--- src/rtl/mips_ctrl_pkg.sv ---
// Shared definitions for the MIPS control pipeline: control-bundle bit
// positions, stage register layouts, bubble values, forwarding encodings
// and the register-hazard match helper.
package mips_ctrl_pkg;

  localparam int REG_W = 5;
  localparam int WB_W  = 2;
  localparam int M_W   = 3;
  localparam int EX_W  = 5;

  // EX bundle bit positions
  localparam int EX_REGDST   = 0;
  localparam int EX_ALUOP_LO = 1;
  localparam int EX_ALUOP_HI = 3;
  localparam int EX_ALUSRC   = 4;

  // M bundle bit positions
  localparam int M_BRANCH   = 0;
  localparam int M_MEMREAD  = 1;
  localparam int M_MEMWRITE = 2;

  // WB bundle bit positions (MemtoReg=0 selects memory data)
  localparam int WB_REGWRITE = 0;
  localparam int WB_MEMTOREG = 1;

  localparam logic [EX_W-1:0] EX_BUBBLE = '0;
  localparam logic [M_W-1:0]  M_BUBBLE  = '0;
  localparam logic [WB_W-1:0] WB_BUBBLE = '0;

  // WB bundle of a load: RegWrite with memory data selected
  localparam logic [WB_W-1:0] WB_LOAD = 2'b01;

  typedef enum logic [1:0] {
    FWD_NONE = 2'b00,
    FWD_WB   = 2'b01,
    FWD_MEM  = 2'b10
  } fwd_sel_e;

  typedef struct packed {
    logic             vld;
    logic [EX_W-1:0]  ex;
    logic [M_W-1:0]   m;
    logic [WB_W-1:0]  wb;
    logic [REG_W-1:0] rs;
    logic [REG_W-1:0] rt;
    logic [REG_W-1:0] dst;
  } idex_t;

  typedef struct packed {
    logic             vld;
    logic [M_W-1:0]   m;
    logic [WB_W-1:0]  wb;
    logic [REG_W-1:0] dst;
  } exmem_t;

  // MEM/WB carries only what WB consumes; a retired bubble has RegWrite=0
  typedef struct packed {
    logic [WB_W-1:0]  wb;
    logic [REG_W-1:0] dst;
  } memwb_t;

  localparam idex_t  IDEX_BUBBLE  = '0;
  localparam exmem_t EXMEM_BUBBLE = '0;
  localparam memwb_t MEMWB_BUBBLE = '0;

  // A writer hits a reader when it writes a nonzero register the reader
  // names in rs or rt (rt compared even for I-type: conservative).
  function automatic logic reg_hit(input logic rw, input logic [REG_W-1:0] dst,
                                   input logic [REG_W-1:0] rs,
                                   input logic [REG_W-1:0] rt);
    return rw & (dst != '0) & ((dst == rs) | (dst == rt));
  endfunction

  function automatic logic src_match(input logic rw, input logic [REG_W-1:0] dst,
                                     input logic [REG_W-1:0] src);
    return rw & (dst != '0) & (dst == src);
  endfunction

endpackage

--- src/rtl/ctrl_pipe_stage_hazard_detect.sv ---
// Combinational hazard control: stall, IF/ID flush, branch-taken and,
// when CTRL_FWD_EN is defined, the EX operand forwarding selects.
module hazard_detect
  import mips_ctrl_pkg::*;
(
  input  logic             id_valid,
  input  logic             id_j,
  input  logic [REG_W-1:0] id_rs,
  input  logic [REG_W-1:0] id_rt,
  input  logic             ex_rw,
  input  logic [REG_W-1:0] ex_dst,
  input  logic             mem_rw,
  input  logic [REG_W-1:0] mem_dst,
  input  logic             mem_branch,
  input  logic             mem_zero,
`ifdef CTRL_FWD_EN
  input  logic             ex_load,
  input  logic [REG_W-1:0] ex_rs,
  input  logic [REG_W-1:0] ex_rt,
  input  logic             wb_rw,
  input  logic [REG_W-1:0] wb_dst,
  output logic [1:0]       fwd_a,
  output logic [1:0]       fwd_b,
`endif
  output logic             stall,
  output logic             flush_ifid,
  output logic             br_take
);

  logic stall_raw;

  // Stall/flush: a taken branch overrides any stall; a jump flushes only
  // when it actually advances out of ID.
  always_comb begin
    br_take = mem_branch & mem_zero;
`ifdef CTRL_FWD_EN
    stall_raw = id_valid & ex_load & reg_hit(ex_rw, ex_dst, id_rs, id_rt);
`else
    stall_raw = id_valid & (reg_hit(ex_rw, ex_dst, id_rs, id_rt) |
                            reg_hit(mem_rw, mem_dst, id_rs, id_rt));
`endif
    stall      = stall_raw & ~br_take;
    flush_ifid = br_take | (id_valid & id_j & ~stall_raw);
  end

`ifdef CTRL_FWD_EN
  // Forwarding selects from registered state; EX/MEM is the younger result
  always_comb begin
    fwd_a = FWD_NONE;
    fwd_b = FWD_NONE;
    if (src_match(mem_rw, mem_dst, ex_rs))     fwd_a = FWD_MEM;
    else if (src_match(wb_rw, wb_dst, ex_rs))  fwd_a = FWD_WB;
    if (src_match(mem_rw, mem_dst, ex_rt))     fwd_b = FWD_MEM;
    else if (src_match(wb_rw, wb_dst, ex_rt))  fwd_b = FWD_WB;
  end
`endif

endmodule

--- src/rtl/ctrl_pipe_stage.sv ---
// ID/EX, EX/MEM and MEM/WB control pipeline registers with hazard control.
// Optional feature macro: CTRL_FWD_EN (EX forwarding selects, load-use-only
// stalls). Without it the full RAW stall rule applies.
module ctrl_pipe_stage
  import mips_ctrl_pkg::*;
(
  input  logic             clk,
  input  logic             reset_n,
  input  logic             id_valid,
  input  logic             id_j,
  input  logic [WB_W-1:0]  id_wb,
  input  logic [M_W-1:0]   id_m,
  input  logic [EX_W-1:0]  id_ex,
  input  logic [REG_W-1:0] id_rs,
  input  logic [REG_W-1:0] id_rt,
  input  logic [REG_W-1:0] id_rd,
  input  logic             mem_zero,
  output logic [EX_W-1:0]  ex_ex,
  output logic [M_W-1:0]   ex_m,
  output logic [WB_W-1:0]  ex_wb,
  output logic [REG_W-1:0] ex_rs,
  output logic [REG_W-1:0] ex_rt,
  output logic [REG_W-1:0] ex_dst,
  output logic [M_W-1:0]   mem_m,
  output logic [WB_W-1:0]  mem_wb,
  output logic [REG_W-1:0] mem_dst,
  output logic [WB_W-1:0]  wb_wb,
  output logic [REG_W-1:0] wb_dst,
`ifdef CTRL_FWD_EN
  output logic [1:0]       fwd_a,
  output logic [1:0]       fwd_b,
`endif
  output logic             stall,
  output logic             flush_ifid
);

  idex_t  idex_q,  idex_d;
  exmem_t exmem_q, exmem_d;
  memwb_t memwb_q, memwb_d;
  logic   br_take;

  hazard_detect u_hzd (
    .id_valid   (id_valid),
    .id_j       (id_j),
    .id_rs      (id_rs),
    .id_rt      (id_rt),
    .ex_rw      (idex_q.vld & idex_q.wb[WB_REGWRITE]),
    .ex_dst     (idex_q.dst),
    .mem_rw     (exmem_q.vld & exmem_q.wb[WB_REGWRITE]),
    .mem_dst    (exmem_q.dst),
    .mem_branch (exmem_q.m[M_BRANCH]),
    .mem_zero   (mem_zero),
`ifdef CTRL_FWD_EN
    .ex_load    (idex_q.vld & (idex_q.wb == WB_LOAD)),
    .ex_rs      (idex_q.rs),
    .ex_rt      (idex_q.rt),
    .wb_rw      (memwb_q.wb[WB_REGWRITE]),
    .wb_dst     (memwb_q.dst),
    .fwd_a      (fwd_a),
    .fwd_b      (fwd_b),
`endif
    .stall      (stall),
    .flush_ifid (flush_ifid),
    .br_take    (br_take)
  );

  // Next-state: branch squash > stall bubble > normal advance. Jumps and
  // invalid ID slots enter ID/EX as bubbles so decoder junk never leaks.
  always_comb begin
    idex_d = IDEX_BUBBLE;
    if (!br_take && !stall && id_valid && !id_j) begin
      idex_d.vld = 1'b1;
      idex_d.ex  = id_ex;
      idex_d.m   = id_m;
      idex_d.wb  = id_wb;
      idex_d.rs  = id_rs;
      idex_d.rt  = id_rt;
      idex_d.dst = id_ex[EX_REGDST] ? id_rd : id_rt;
    end
    exmem_d = EXMEM_BUBBLE;
    if (!br_take) begin
      exmem_d.vld = idex_q.vld;
      exmem_d.m   = idex_q.m;
      exmem_d.wb  = idex_q.wb;
      exmem_d.dst = idex_q.dst;
    end
    memwb_d.wb  = exmem_q.wb;
    memwb_d.dst = exmem_q.dst;
  end

  // Stage registers, cleared asynchronously
  always_ff @(posedge clk or negedge reset_n) begin
    if (!reset_n) begin
      idex_q  <= IDEX_BUBBLE;
      exmem_q <= EXMEM_BUBBLE;
      memwb_q <= MEMWB_BUBBLE;
    end else begin
      idex_q  <= idex_d;
      exmem_q <= exmem_d;
      memwb_q <= memwb_d;
    end
  end

  assign ex_ex   = idex_q.ex;
  assign ex_m    = idex_q.m;
  assign ex_wb   = idex_q.wb;
  assign ex_rs   = idex_q.rs;
  assign ex_rt   = idex_q.rt;
  assign ex_dst  = idex_q.dst;
  assign mem_m   = exmem_q.m;
  assign mem_wb  = exmem_q.wb;
  assign mem_dst = exmem_q.dst;
  assign wb_wb   = memwb_q.wb;
  assign wb_dst  = memwb_q.dst;

endmodule

--- config.mk ---
export PLATFORM = ihp-sg13g2
export DESIGN_NAME = ctrl_pipe_stage
export DESIGN_NICKNAME = d
export VERILOG_FILES = /design/src/rtl/mips_ctrl_pkg.sv /design/src/rtl/ctrl_pipe_stage_hazard_detect.sv /design/src/rtl/ctrl_pipe_stage.sv
export SDC_FILE = /design/constraint.sdc
export NUM_CORES = 1
export LEC_CHECK = 0
export ABC_CLOCK_PERIOD_IN_PS = 2950
export BUFFER_PORTS_ARGS = -buffer_cell sg13g2_buf_2
export CORE_UTILIZATION = 25
export DETAILED_ROUTE_END_ITERATION = 8
export SLEW_MARGIN = 20
export SYNTH_ARGS = -nofsm -noshare
export SYNTH_HDL_FRONTEND = slang
export SYNTH_SLANG_ARGS = --single-unit
--- constraint.sdc ---
create_clock -name clk -period 2.95 [get_ports clk]
set_input_delay 0.295 -clock clk [delete_from_list [all_inputs] [get_ports clk]]
set_output_delay 0.295 -clock clk [all_outputs]
set_load 0.02 [all_outputs]
# Word-level counts from Yosys, hierarchy flattened
# Cells that the tools add are included.
# word_totals
inputBits	30
reg_bits	44
word_cells	45
out_inout_bits	44
# op_classes
n_eq_ne	4
mux	3
n_reduce_logical	8
n_bitwise	17
# op_table
cell	count
26-bit 2-to-1 mux	1
5-bit equality test	4
1-bit AND	11
11-bit 2-to-1 mux	1
5-bit nonzero test	2
5-bit 2-to-1 mux	1
1-bit OR	4
1-bit logical AND	3
1-bit zero test	3
1-bit inverter	2

# Depth between registers and ports, before layout
# Gate-level depths: netlist of the first run.
# logic_depth
depth_word	11
depth_mapped	6
depth_no_buf	5

# Cells and area by module
# A second synthesis of the first run with hierarchy kept.
# hier_totals
hier_cells	173
area_unflattened_um2	3574.3
# by_module_without_submodules
mod	seq_area_each_um2	instances	cells_per_inst	area_per_inst_um2
ctrl_pipe_stage	2155.5	1	130	3040.9
hazard_detect	0.0	1	43	533.4

# Worst setup path after synthesis of the first run
# Ideal clock, no wire load.
# synth_timing
kind	in2out
start	input port id_rs[3]
end	output port stall
stages	5
t_required_ps	2655
n_path_buf	0
arrival_ps	926
slack_ps	1729
path_cell_list	xor2_1 > nor3_1 > a22oi_1 > or2_2 > a21oi_1
# synth_via
elab_chain_len	6
word_cells_on_any_way	9
cone_classes	eq/ne: 2; bitwise: 7
# synth_lines
item	line	source
start, declared	ctrl_pipe_stage.sv:14	input logic [REG_W-1:0] id_rs,
5-bit equality test	mips_ctrl_pkg.sv:71	return rw & (dst != '0) & ((dst == rs) | (dst == rt));
1-bit OR	mips_ctrl_pkg.sv:71	
1-bit AND	mips_ctrl_pkg.sv:71	
1-bit OR *	ctrl_pipe_stage_hazard_detect.sv:39	stall_raw = id_valid & (reg_hit(ex_rw, ex_dst, id_rs, id_rt) |
1-bit AND *	ctrl_pipe_stage_hazard_detect.sv:39	
1-bit AND *	ctrl_pipe_stage_hazard_detect.sv:42	stall = stall_raw & ~br_take;
end, declared	ctrl_pipe_stage.sv:33	output logic stall,
# Mark *: on every way between the ends. The rest lies on a longest branch, timed or not.

# Worst setup path after layout of the first run
# layout_timing
start	register exmem_q, in the netlist mem_dst[3]
end	output port flush_ifid
# layout_via
elab_chain_len	8
word_cells_on_any_way	11
cone_classes	eq/ne: 2; bitwise: 8; reduce/logical: 1
# layout_lines
item	line	source
start, declared	ctrl_pipe_stage.sv:38	exmem_t exmem_q, exmem_d;
start signal, assigned	ctrl_pipe_stage.sv:99	exmem_q <= exmem_d;
5-bit equality test or 5-bit nonzero test (tied branches)	mips_ctrl_pkg.sv:71	
1-bit OR or 1-bit AND (tied branches)	mips_ctrl_pkg.sv:71	
1-bit AND *	mips_ctrl_pkg.sv:71	
1-bit OR *	ctrl_pipe_stage_hazard_detect.sv:39	
1-bit AND *	ctrl_pipe_stage_hazard_detect.sv:39	
1-bit inverter *	ctrl_pipe_stage_hazard_detect.sv:43	flush_ifid = br_take | (id_valid & id_j & ~stall_raw);
1-bit AND *	ctrl_pipe_stage_hazard_detect.sv:43	
1-bit OR *	ctrl_pipe_stage_hazard_detect.sv:43	
end, declared	ctrl_pipe_stage.sv:34	output logic flush_ifid
# Marks and branches as above.

==> results.py, run 1 <==
metrics = {
    "logic_synthesis": {
        "postSynth.topFlopCell": "sg13g2_dfrbpq_1",
        "synth.distinct_cells": 18,
        "yosys_register_bits": 44,
        "post_synth_inst_count": 206,
        "synth_nets": 236,
        "average_size_of_a_mapped_cell_sq_um": 18.46,
        "synth.most_common_cell": "sg13g2_dfrbpq_1",
        "mapped_area_sq_mm": 0.003803,
        "synth_top_cells_by_area": "sg13g2_dfrbpq_1, sg13g2_buf_1, sg13g2_nor4_1",
        "synthDominantCellAreaShare_pct": 56.68,
        "netlist_top_cells_count": "sg13g2_dfrbpq_1, sg13g2_buf_1, sg13g2_nor4_1",
        "ys_warn_count": 1,
        "sequential_element_share_of_the_synthesized_area_pct": 56.68,
        "synth.largest_area_cell": "sg13g2_dfrbpq_1",
    },
    "detailed_routing": {
        "dr_total_vias": 1551,
        "drt-wirelength-per-cell_um": 31.01,
        "post_drt_via_cell_ratio": 5.787,
        "detail_route.wirelength.metal2_um": 4492,
        "routed-wl-metal4_um": 49,
        "drt_pre_antenna_iters": 4,
        "drtAntennaViolNets": 0,
        "routed_wire_length_um": 8312,
        "drt_iter0_markers": 80,
        "detailroute.wirelength.metal3_um": 3770,
        "detail_route.drc_violations": 0,
    },
    "outcome": {
        "status": "completed",
    },
    "placement": {
        "detailedPlacementHpwl_um": 6797,
        "port_buffers": 73,
        "place.gp.congestion": 0.5483,
    },
    "worst_setup_path": {
        "reg2reg_depth": 7,
        "timing.critical_path.from_type": "flip-flop",
        "path_class": "flip-flop to output port",
        "worst_ep_arrival_time_ps": 1280,
        "path_max_fanout": 5,
        "timing.critical_path.required_ps": 2650,
        "setup.worst_path.end_class": "output port",
        "regToRegEndpoint": "ex_ex[1]",
        "r2r_start": "mem_dst[3]",
        "r2r_setup_slack_ps": 1550,
    },
    "sta": {
        "clock.fmax_ghz": 0.6368,
        "setup_total_negative_slack_ps": 0,
        "drv_fanout": 0,
        "worst-slew-pin-transition_ps": 221.9,
        "final_period_minus_worst_setup_slack_ps": 1570,
        "ratio_of_final_minimum_period_to_clock_period_pct": 53.23,
        "rsz0062_at_grt": "false",
        "report.final.slew_viol_count": 0,
        "final_hold_viol_count": 0,
        "fin_hold_ws_ps": 215.1,
        "setup_viol": 0,
        "finClkSkew_ps": 10.22,
        "max-slew-margin-rel_pct": 91.15,
    },
    "grt": {
        "grt_overflow": 0,
        "antenna_found_initial": 0,
        "grt_pass1_wl_um": 12000,
        "via_count_of_the_first_global_routing_pass": 1629,
        "grt_max_degree": 9,
        "globalRouteTotalUtil_pct": 4.609,
    },
    "layout": {
        "layout.nets": 296,
        "syn_to_final_growth_pct": 15.12,
        "antenna_cells_inserted": 0,
        "post_route_cells_drive_above_1_share_pct": 32.09,
        "fillers": 1006,
    },
    "worst_hold_path": {
        "hold_path_end": "wb_wb[1]",
        "min-delay-start": "mem_wb[1]",
        "hold_depth": 0,
        "classification_of_the_worst_slack_hold_path": "flip-flop to flip-flop",
    },
    "job": {
        "maxCapViolCount": 0,
    },
    "pwr": {
        "power.density_cell_area_mw_per_mm2": 274.9,
        "power.internal_mw": 1.001,
        "peakVddDrop_mv": 2.686,
        "leakagePower_nw": 674.1,
        "switching_share_pct": 16.80,
        "power_frac_seq_pct": 70.1,
        "p_switching_mw": 0.2023,
        "share_comb_of_total_power_pct": 9.3,
        "power_frac_clock_pct": 20.6,
    },
    "clock_network": {
        "cts_hold_repair.buffers": 0,
        "clock_tree_from_tritoncts": "done",
        "cts.sinks": 44,
        "cts_inserted_buffers": 9,
        "h-tree-depth": 3,
        "clock_transition_at_the_register_clock_pins_on_the_worst_setup_and_hold_paths_after_cts_ps": 50,
        "insertion_delay_ps": 240,
        "number_of_buffers_inserted_by_post_cts_setup_repair": 0,
        "max-clock-path-buffers": 2,
        "ctsResizeCount": 0,
        "clockRootBuffer": "sg13g2_buf_4",
    },
    "floorplan": {
        "floorplan.rows": 32,
        "taps": 0,
        "pin_count": 74,
        "die-area_sq_mm": 0.02507,
        "width_of_the_die_um": 158.3,
        "initial_util_pct": 25.59,
        "floorplan.die.height_um": 158.3,
        "core_area_sq_mm": 0.01486,
    },
}
==> sequential cells by signal (all words and copies together), names as in the netlist, 3 cells and up <==
| register | flops |
|---|---|
| wb_dst | 5 |
| ex_rt | 5 |
| ex_ex | 5 |
| ex_dst | 5 |
| ex_rs | 5 |
| mem_m | 3 |
| ex_m | 3 |
| mem_dst | 5 |
==> stage by stage <==
stage          instance area [sq um]  instances  util (%)  worst slack [ps]  power [mW]
2_1_floorplan                   3803        206         -              1729      0.9160
3_3_place_gp                    4226        255     28.43              1506      0.9658
3_5_place_dp                    4226        255     28.43              1448      0.9674
4_1_cts                         4378        268     29.46              1371       1.214
5_1_grt                         4378        268     29.46              1249       1.252
6_report                        4378        268     29.46              1380       1.204
==> area by class of cell <==
| cell class | count | area, sq um | area share, % |
|---|---|---|---|
| Multi-Input combinational cell | 116 | 1248 | 28.51 |
| Timing Repair Buffer | 95 | 821.9 | 18.77 |
| Clock buffer | 9 | 130.6 | 2.984 |
| Clock inverter | 4 | 21.77 | 0.4973 |
| Sequential cell | 44 | 2156 | 49.23 |
==> how the worst max path moves through the flow <==
stage	from	to	slack, ps
global placement	id_rs[3]	stall	1510
CTS	mem_dst[3]	flush_ifid	1370
floorplan	id_rs[3]	stall	1730
detailed placement	id_rt[1]	ex_ex[1]	1450
finish	mem_dst[3]	flush_ifid	1380
global route	mem_dst[2]	flush_ifid	1250
==> routing by layer <==
metal	global-route usage [%]	part of all wire [%]	vias to the layer above
Metal5	0	0	-
Metal2	11.53	54	719
Metal4	0	0.59	0
Metal1	-	-	816
Metal3	7.360	45	16
==> cells in the final DEF, fill, tap and decap left out, types with 7 or more instances in the layout <==
cell	netlist	final
sg13g2_nor4_1	28	28
sg13g2_xor2_1	20	20
sg13g2_buf_2	0	73
sg13g2_nor3_1	7	7
sg13g2_buf_1	42	22
sg13g2_nand2_1	7	7
sg13g2_nand2b_1	22	22
sg13g2_buf_4	0	9
sg13g2_dfrbpq_1	44	44
sg13g2_and2_1	13	13
==> cells by family after synthesis <==
family	synth area share (%)
simple gates	21.71
buf+inv	10.50
flops	56.68
xor+xnor	7.634
mux	2.433
compound gates	1.048
==> power groups by stage <==
| stage | combinational, mW | clock [mW] | sequential, mW |
|---|---|---|---|
| floorplan | 0.0629 | 0 | 0.853 |
| global placement | 0.112 | 0 | 0.854 |
| detailed placement | 0.113 | 0 | 0.854 |
| CTS | 0.113 | 0.257 | 0.844 |
| global route | 0.123 | 0.284 | 0.845 |
| finish | 0.112 | 0.248 | 0.844 |
==> critical path, stage by stage (launching register included) <==
cell             delay, ps
sg13g2_dfrbpq_1        260
sg13g2_xor2_1          140
sg13g2_nor3_1           60
sg13g2_a22oi_1         160
sg13g2_nor3_1           90
sg13g2_nor3_1          170
sg13g2_buf_2           160
Power figures use the tool's default switching activity.
==> run 2: changes to the inputs <==
--- a/config.mk
+++ b/config.mk
@@ -5,7 +5,7 @@
 export SDC_FILE = /design/constraint.sdc
 export NUM_CORES = 1
 export LEC_CHECK = 0
-export ABC_CLOCK_PERIOD_IN_PS = 2950
+export ABC_CLOCK_PERIOD_IN_PS = 1400
 export BUFFER_PORTS_ARGS = -buffer_cell sg13g2_buf_2
 export CORE_UTILIZATION = 25
 export DETAILED_ROUTE_END_ITERATION = 8
==> constraint.sdc (replaced) <==
create_clock -name clk -period 1.4 [get_ports clk]
set_input_delay 0.14 -clock clk [delete_from_list [all_inputs] [get_ports clk]]
set_output_delay 0.14 -clock clk [all_outputs]
set_load 0.02 [all_outputs]
==> run 2 against run 1 <==
Compared with the run above:
- wire length shrank 2.6%
- sequential cell count is the same
- die area is the same
- critical path depth is the same
- register-to-register slack lost 1400 ps
- clock power grew 100%
- critical path type unchanged
==> results.py, run 2 (synthesis gave the netlist of run 1 again) <==
metrics = {
    "grt": {
        "grt_overflow": 0,
        "grt_pass1_wl_um": 11790,
        "globalRouteTotalUtil_pct": 4.476,
        "grt_max_degree": 9,
        "antenna_found_initial": 0,
        "via_count_of_the_first_global_routing_pass": 1596,
    },
    "worst_setup_path": {
        "setup.worst_path.end_class": "output port",
        "slowest_stage": "sg13g2_dfrbpq_2",
        "timing.critical_path.required_ps": 1260,
        "worst_ep_arrival_time_ps": 1180,
        "timing.critical_path.buf_inv": 1,
        "critical_path.cell_chain": "xor2_1 > nor3_1 > a22oi_1 > or2_1 > a21oi_1 > buf_2",
        "path_max_fanout": 5,
        "max_stage_delay_ps": 220,
        "timing.critical_path.from_type": "flip-flop",
        "path_class": "flip-flop to output port",
        "critical_path.top_delay_family": "simple AND/OR/NAND/NOR gates",
    },
    "clock_network": {
        "max-clock-path-buffers": 2,
        "clock_transition_at_the_register_clock_pins_on_the_worst_setup_and_hold_paths_after_cts_ps": 40,
        "cts_inserted_buffers": 9,
        "insertion_delay_ps": 220,
        "clockRootBuffer": "sg13g2_buf_4",
        "h-tree-depth": 3,
        "cts.sinks": 44,
        "clock_tree_from_tritoncts": "done",
    },
    "layout": {
        "stdcell_area_sq_mm": 0.004413,
        "most_common_library_cell_in_the_layout_ignoring_fill_and_taps": "sg13g2_buf_2",
        "fillers": 1019,
        "multi_input_comb_area_sq_mm": 0.001256,
        "antenna_cells_inserted": 0,
        "syn_to_final_growth_pct": 16.03,
        "final-seq-area_sq_mm": 0.002168,
        "final-instance-count-excl-fill": 270,
        "post_route_cells_drive_above_1_share_pct": 34.81,
        "final_util_pct": 29.69,
        "layout.nets": 298,
        "layout_common_cells": "sg13g2_buf_2, sg13g2_dfrbpq_1, sg13g2_nor4_1",
    },
    "detailed_routing": {
        "detailroute.wirelength.metal3_um": 3735,
        "detail_route.wirelength.metal2_um": 4279,
        "routed_wire_length_um": 8100,
        "drt_iter0_markers": 90,
        "dr_total_vias": 1540,
        "drtAntennaViolNets": 0,
        "drt-wirelength-per-cell_um": 30.00,
        "highest-signal-layer": "Metal4",
        "detail_route.drc_violations": 0,
        "routed-wl-metal4_um": 85,
        "post_drt_via_cell_ratio": 5.704,
        "drt_pre_antenna_iters": 4,
    },
    "worst_hold_path": {
        "classification_of_the_worst_slack_hold_path": "primary input to flip-flop",
    },
    "floorplan": {
        "width_of_the_die_um": 158.3,
        "initial_util_pct": 25.59,
        "taps": 0,
        "die-area_sq_mm": 0.02507,
        "floorplan.rows": 32,
        "pin_count": 74,
        "core_area_sq_mm": 0.01486,
        "floorplan.die.height_um": 158.3,
    },
    "sta": {
        "rsz0062_at_grt": "false",
        "drv_fanout": 0,
        "worst-slew-pin-transition_ps": 224.3,
        "clock.fmax_ghz": 0.7601,
        "max-slew-margin-rel_pct": 91.05,
        "ratio_of_final_minimum_period_to_clock_period_pct": 93.97,
        "finClkSkew_ps": 2.970,
        "final_hold_viol_count": 0,
        "finalWorstSetupSlack_ps": 84.36,
        "setup_viol": 0,
        "final_period_minus_worst_setup_slack_ps": 1316,
        "report.final.slew_viol_count": 0,
        "setup_total_negative_slack_ps": 0,
    },
    "outcome": {
        "status": "completed",
    },
    "placement": {
        "detailed_place.area_sq_mm": 0.004233,
        "place.gp.congestion": 0.5451,
        "place_inst": 256,
        "port_buffers": 73,
        "place_worst_setup_slack_ps": 154.2,
        "detailedPlacementHpwl_um": 6802,
    },
    "pwr": {
        "power.density_cell_area_mw_per_mm2": 572.7,
        "peakVddDrop_mv": 5.444,
        "leakagePower_nw": 669.4,
    },
    "job": {
        "maxCapViolCount": 0,
    },
}
-- run 2: final cells by class --
| cell class | count | area share [%] |
|---|---|---|
| clock buffers | 9 | 2.961 |
| clock inverters | 4 | 0.4934 |
| multi-input cells | 116 | 28.45 |
| flip-flops and latches | 44 | 49.14 |
| repair buffers | 97 | 18.96 |
-- run 2: final timing paths --
kind	startpoint	end	cells past startpoint	slack, ps
min in group asynchronous	reset_n	idex_q[25]	1	140
max in group asynchronous	reset_n	ex_dst[2]	3	790
min	id_ex[1]	ex_ex[1]	3	70
max reg2reg	ex_dst[4]	ex_rt[2]	7	190
max	mem_dst[3]	stall	6	80
min reg2reg	mem_wb[1]	wb_wb[1]	0	210
-- run 2: what timing repair did --
action                                 CTS  global route
gates resized for setup                  1             7
setup endpoints to repair                1             2
pin swaps                                1             2
setup buffers                            0             1
endpoints found under the hold margin    0             0
gates cloned                             0             0
hold buffers                             0             0
-- run 2: through the flow --
stage	total power, mW	hold slack [ps]
global placement	2.038	197.2
CTS	2.542	53.64
floorplan	1.930	191.1
finish	2.527	69.14
detailed placement	2.039	197.3
global route	2.605	43.71
-- run 2: power breakdown --
part / total [mW] / switching [mW] / internal [mW]
combinational: 0.240 / 0.131 / 0.109
sequential: 1.78 / 0.0203 / 1.76
clock: 0.506 / 0.261 / 0.244
total: 2.53 / 0.412 / 2.11
-- run 2: layer usage --
metal,vias up,global-route usage (%)
Metal1,822,-
Metal3,27,7.360
Metal5,-,0
Metal4,0,0
Metal2,691,10.92
-- run 2: worst register-to-register path, stage by stage, from the launching register on --
cell and delay, ps:
sg13g2_dfrbpq_1 240, sg13g2_xor2_1 130, sg13g2_nor2_1 50, sg13g2_a22oi_1 130, sg13g2_buf_1 110, sg13g2_nor2_2 60, sg13g2_buf_1 140, sg13g2_nor4_1 200
==> run 3: changes to the inputs <==
--- a/config.mk
+++ b/config.mk
@@ -9,6 +9,7 @@
 export BUFFER_PORTS_ARGS = -buffer_cell sg13g2_buf_2
 export CORE_UTILIZATION = 25
 export DETAILED_ROUTE_END_ITERATION = 8
+export PLACE_DENSITY_LB_ADDON = 0.15
 export SLEW_MARGIN = 20
 export SYNTH_ARGS = -nofsm -noshare
 export SYNTH_HDL_FRONTEND = slang
==> run 3 against run 2 <==
Compared with the run above:
- cell area grew 1.6%
- critical path depth is the same
- via count about the same
==> results.py, run 3 (synthesis gave the netlist of run 1 again) <==
metrics = {
    "outcome": {
        "status": "completed",
    },
    "sta": {
        "final_period_minus_worst_setup_slack_ps": 1309,
        "ratio_of_final_minimum_period_to_clock_period_pct": 93.47,
        "worst-slew-pin-transition_ps": 208.1,
        "report.final.slew_viol_count": 0,
        "rsz0062_at_grt": "true",
        "setup_total_negative_slack_ps": 0,
        "clock.fmax_ghz": 0.7642,
        "finClkSkew_ps": 4.896,
        "max-slew-margin-rel_pct": 91.70,
        "setup_viol": 0,
        "final_hold_viol_count": 0,
        "drv_fanout": 0,
    },
    "worst_setup_path": {
        "setup.worst_path.end_class": "output port",
        "critPathMostFrequentCell": "sg13g2_nor3_2",
        "timing.critical_path.required_ps": 1260,
        "slowest_stage": "sg13g2_dfrbpq_2",
        "path_class": "flip-flop to output port",
        "critical_path.cell_chain": "xor2_1 > nor3_2 > a22oi_1 > nor3_1 > nor3_2 > buf_2",
        "timing.critical_path.from_type": "flip-flop",
        "max_stage_delay_ps": 220,
        "path_max_fanout": 5,
        "worst_ep_arrival_time_ps": 1170,
    },
    "clock_network": {
        "cts.sinks": 44,
        "max-clock-path-buffers": 2,
        "cts_inserted_buffers": 9,
        "clockRootBuffer": "sg13g2_buf_4",
        "clock_tree_from_tritoncts": "done",
        "h-tree-depth": 3,
        "insertion_delay_ps": 240,
        "clock_transition_at_the_register_clock_pins_on_the_worst_setup_and_hold_paths_after_cts_ps": 40,
    },
    "layout": {
        "antenna_cells_inserted": 0,
        "layout_common_cells": "sg13g2_buf_2, sg13g2_dfrbpq_1, sg13g2_nor4_1",
        "syn_to_final_growth_pct": 17.94,
        "layout.nets": 298,
        "final-instance-count-excl-fill": 270,
        "post_route_cells_drive_above_1_share_pct": 38.89,
        "most_common_library_cell_in_the_layout_ignoring_fill_and_taps": "sg13g2_buf_2",
        "final_util_pct": 30.18,
    },
    "floorplan": {
        "initial_util_pct": 25.59,
        "pin_count": 74,
        "core_area_sq_mm": 0.01486,
        "floorplan.rows": 32,
        "die-area_sq_mm": 0.02507,
        "taps": 0,
        "width_of_the_die_um": 158.3,
        "floorplan.die.height_um": 158.3,
    },
    "grt": {
        "grt_pass1_wl_um": 12950,
        "antenna_found_initial": 0,
        "via_count_of_the_first_global_routing_pass": 1670,
        "grt_max_degree": 9,
        "globalRouteTotalUtil_pct": 5.012,
        "grt_overflow": 0,
    },
    "detailed_routing": {
        "detailroute.wirelength.metal3_um": 4004,
        "drt-wirelength-per-cell_um": 32.88,
        "routed-wl-metal4_um": 61,
        "routed_wire_length_um": 8877,
        "detail_route.wirelength.metal2_um": 4811,
        "post_drt_via_cell_ratio": 5.707,
        "dr_total_vias": 1541,
        "drt_iter0_markers": 78,
        "detail_route.drc_violations": 0,
        "drtAntennaViolNets": 0,
        "drt_pre_antenna_iters": 4,
    },
    "placement": {
        "detailedPlacementHpwl_um": 7073,
        "port_buffers": 73,
        "place_inst": 256,
        "place.gp.congestion": 0.5247,
    },
    "worst_hold_path": {
        "classification_of_the_worst_slack_hold_path": "primary input to flip-flop",
    },
    "pwr": {
        "leakagePower_nw": 662.0,
        "peakVddDrop_mv": 9.341,
        "total_power_mw": 2.559,
        "power.density_cell_area_mw_per_mm2": 570.6,
    },
    "job": {
        "maxCapViolCount": 0,
    },
}
-- run 3: layer usage --
layer / part of all wire, % / track usage, % / vias to the layer above
Metal1: - / - / 824
Metal2: 54 / 12.68 / 705
Metal3: 45 / 7.889 / 12
Metal4: 0.69 / 0 / 0
Metal5: 0 / 0 / -
-- run 3: worst max-delay path: cells and delay by family, from the launching register on --
family,cells,cell delay [ps]
buf+inv,1,130
xor+xnor,1,140
flops,1,220
compound gates,1,150
simple gates,3,290
-- run 3: worst paths after layout --
path / startpoint / to / slack [ps] / depth (start not counted)
setup / recovery: mem_dst[3] / flush_ifid / 90 / 6
hold / removal: id_ex[1] / ex_ex[1] / 60 / 3
setup reg to reg: mem_dst[3] / ex_rt[1] / 160 / 7
hold reg to reg: mem_wb[1] / wb_wb[1] / 210 / 0
max in group asynchronous: reset_n / ex_ex[0] / 860 / 3
min in group asynchronous: reset_n / ex_rs[0] / 100 / 1
-- run 3: layout make-up --
class	instances	area [sq um]
multi-input combinational	116	1297
fill	1035	10380
sequential	44	2172
clock buffer	9	130.6
timing repair buffer	97	863.7
clock inverter	4	21.77
-- run 3: report_power, final --
| part | total (mW) | switching, mW | internal, mW |
|---|---|---|---|
| registers | 1.78 | 0.0221 | 1.76 |
| logic | 0.245 | 0.132 | 0.113 |
| clock network | 0.531 | 0.286 | 0.245 |
-- run 3: metrics by stage --
| step | worst slack [ps] | instance area [sq um] | hold slack (ps) |
|---|---|---|---|
| 2_1_floorplan | 419.1 | 3803 | 191.1 |
| 3_3_place_gp | 166.8 | 4246 | 197.9 |
| 3_5_place_dp | 140.0 | 4246 | 195.8 |
| 4_1_cts | 11.10 | 4416 | 38.65 |
| 5_1_grt | -1.621 | 4485 | 24.54 |
| 6_report | 91.40 | 4485 | 56.82 |
-- run 3: what timing repair did --
item / 4_1_cts / 5_1_grt
setup endpoints to repair: 2 / 4
pin swaps: 2 / 3
hold buffers: 0 / 0
setup buffers: 1 / 0
gates resized for setup: 3 / 13
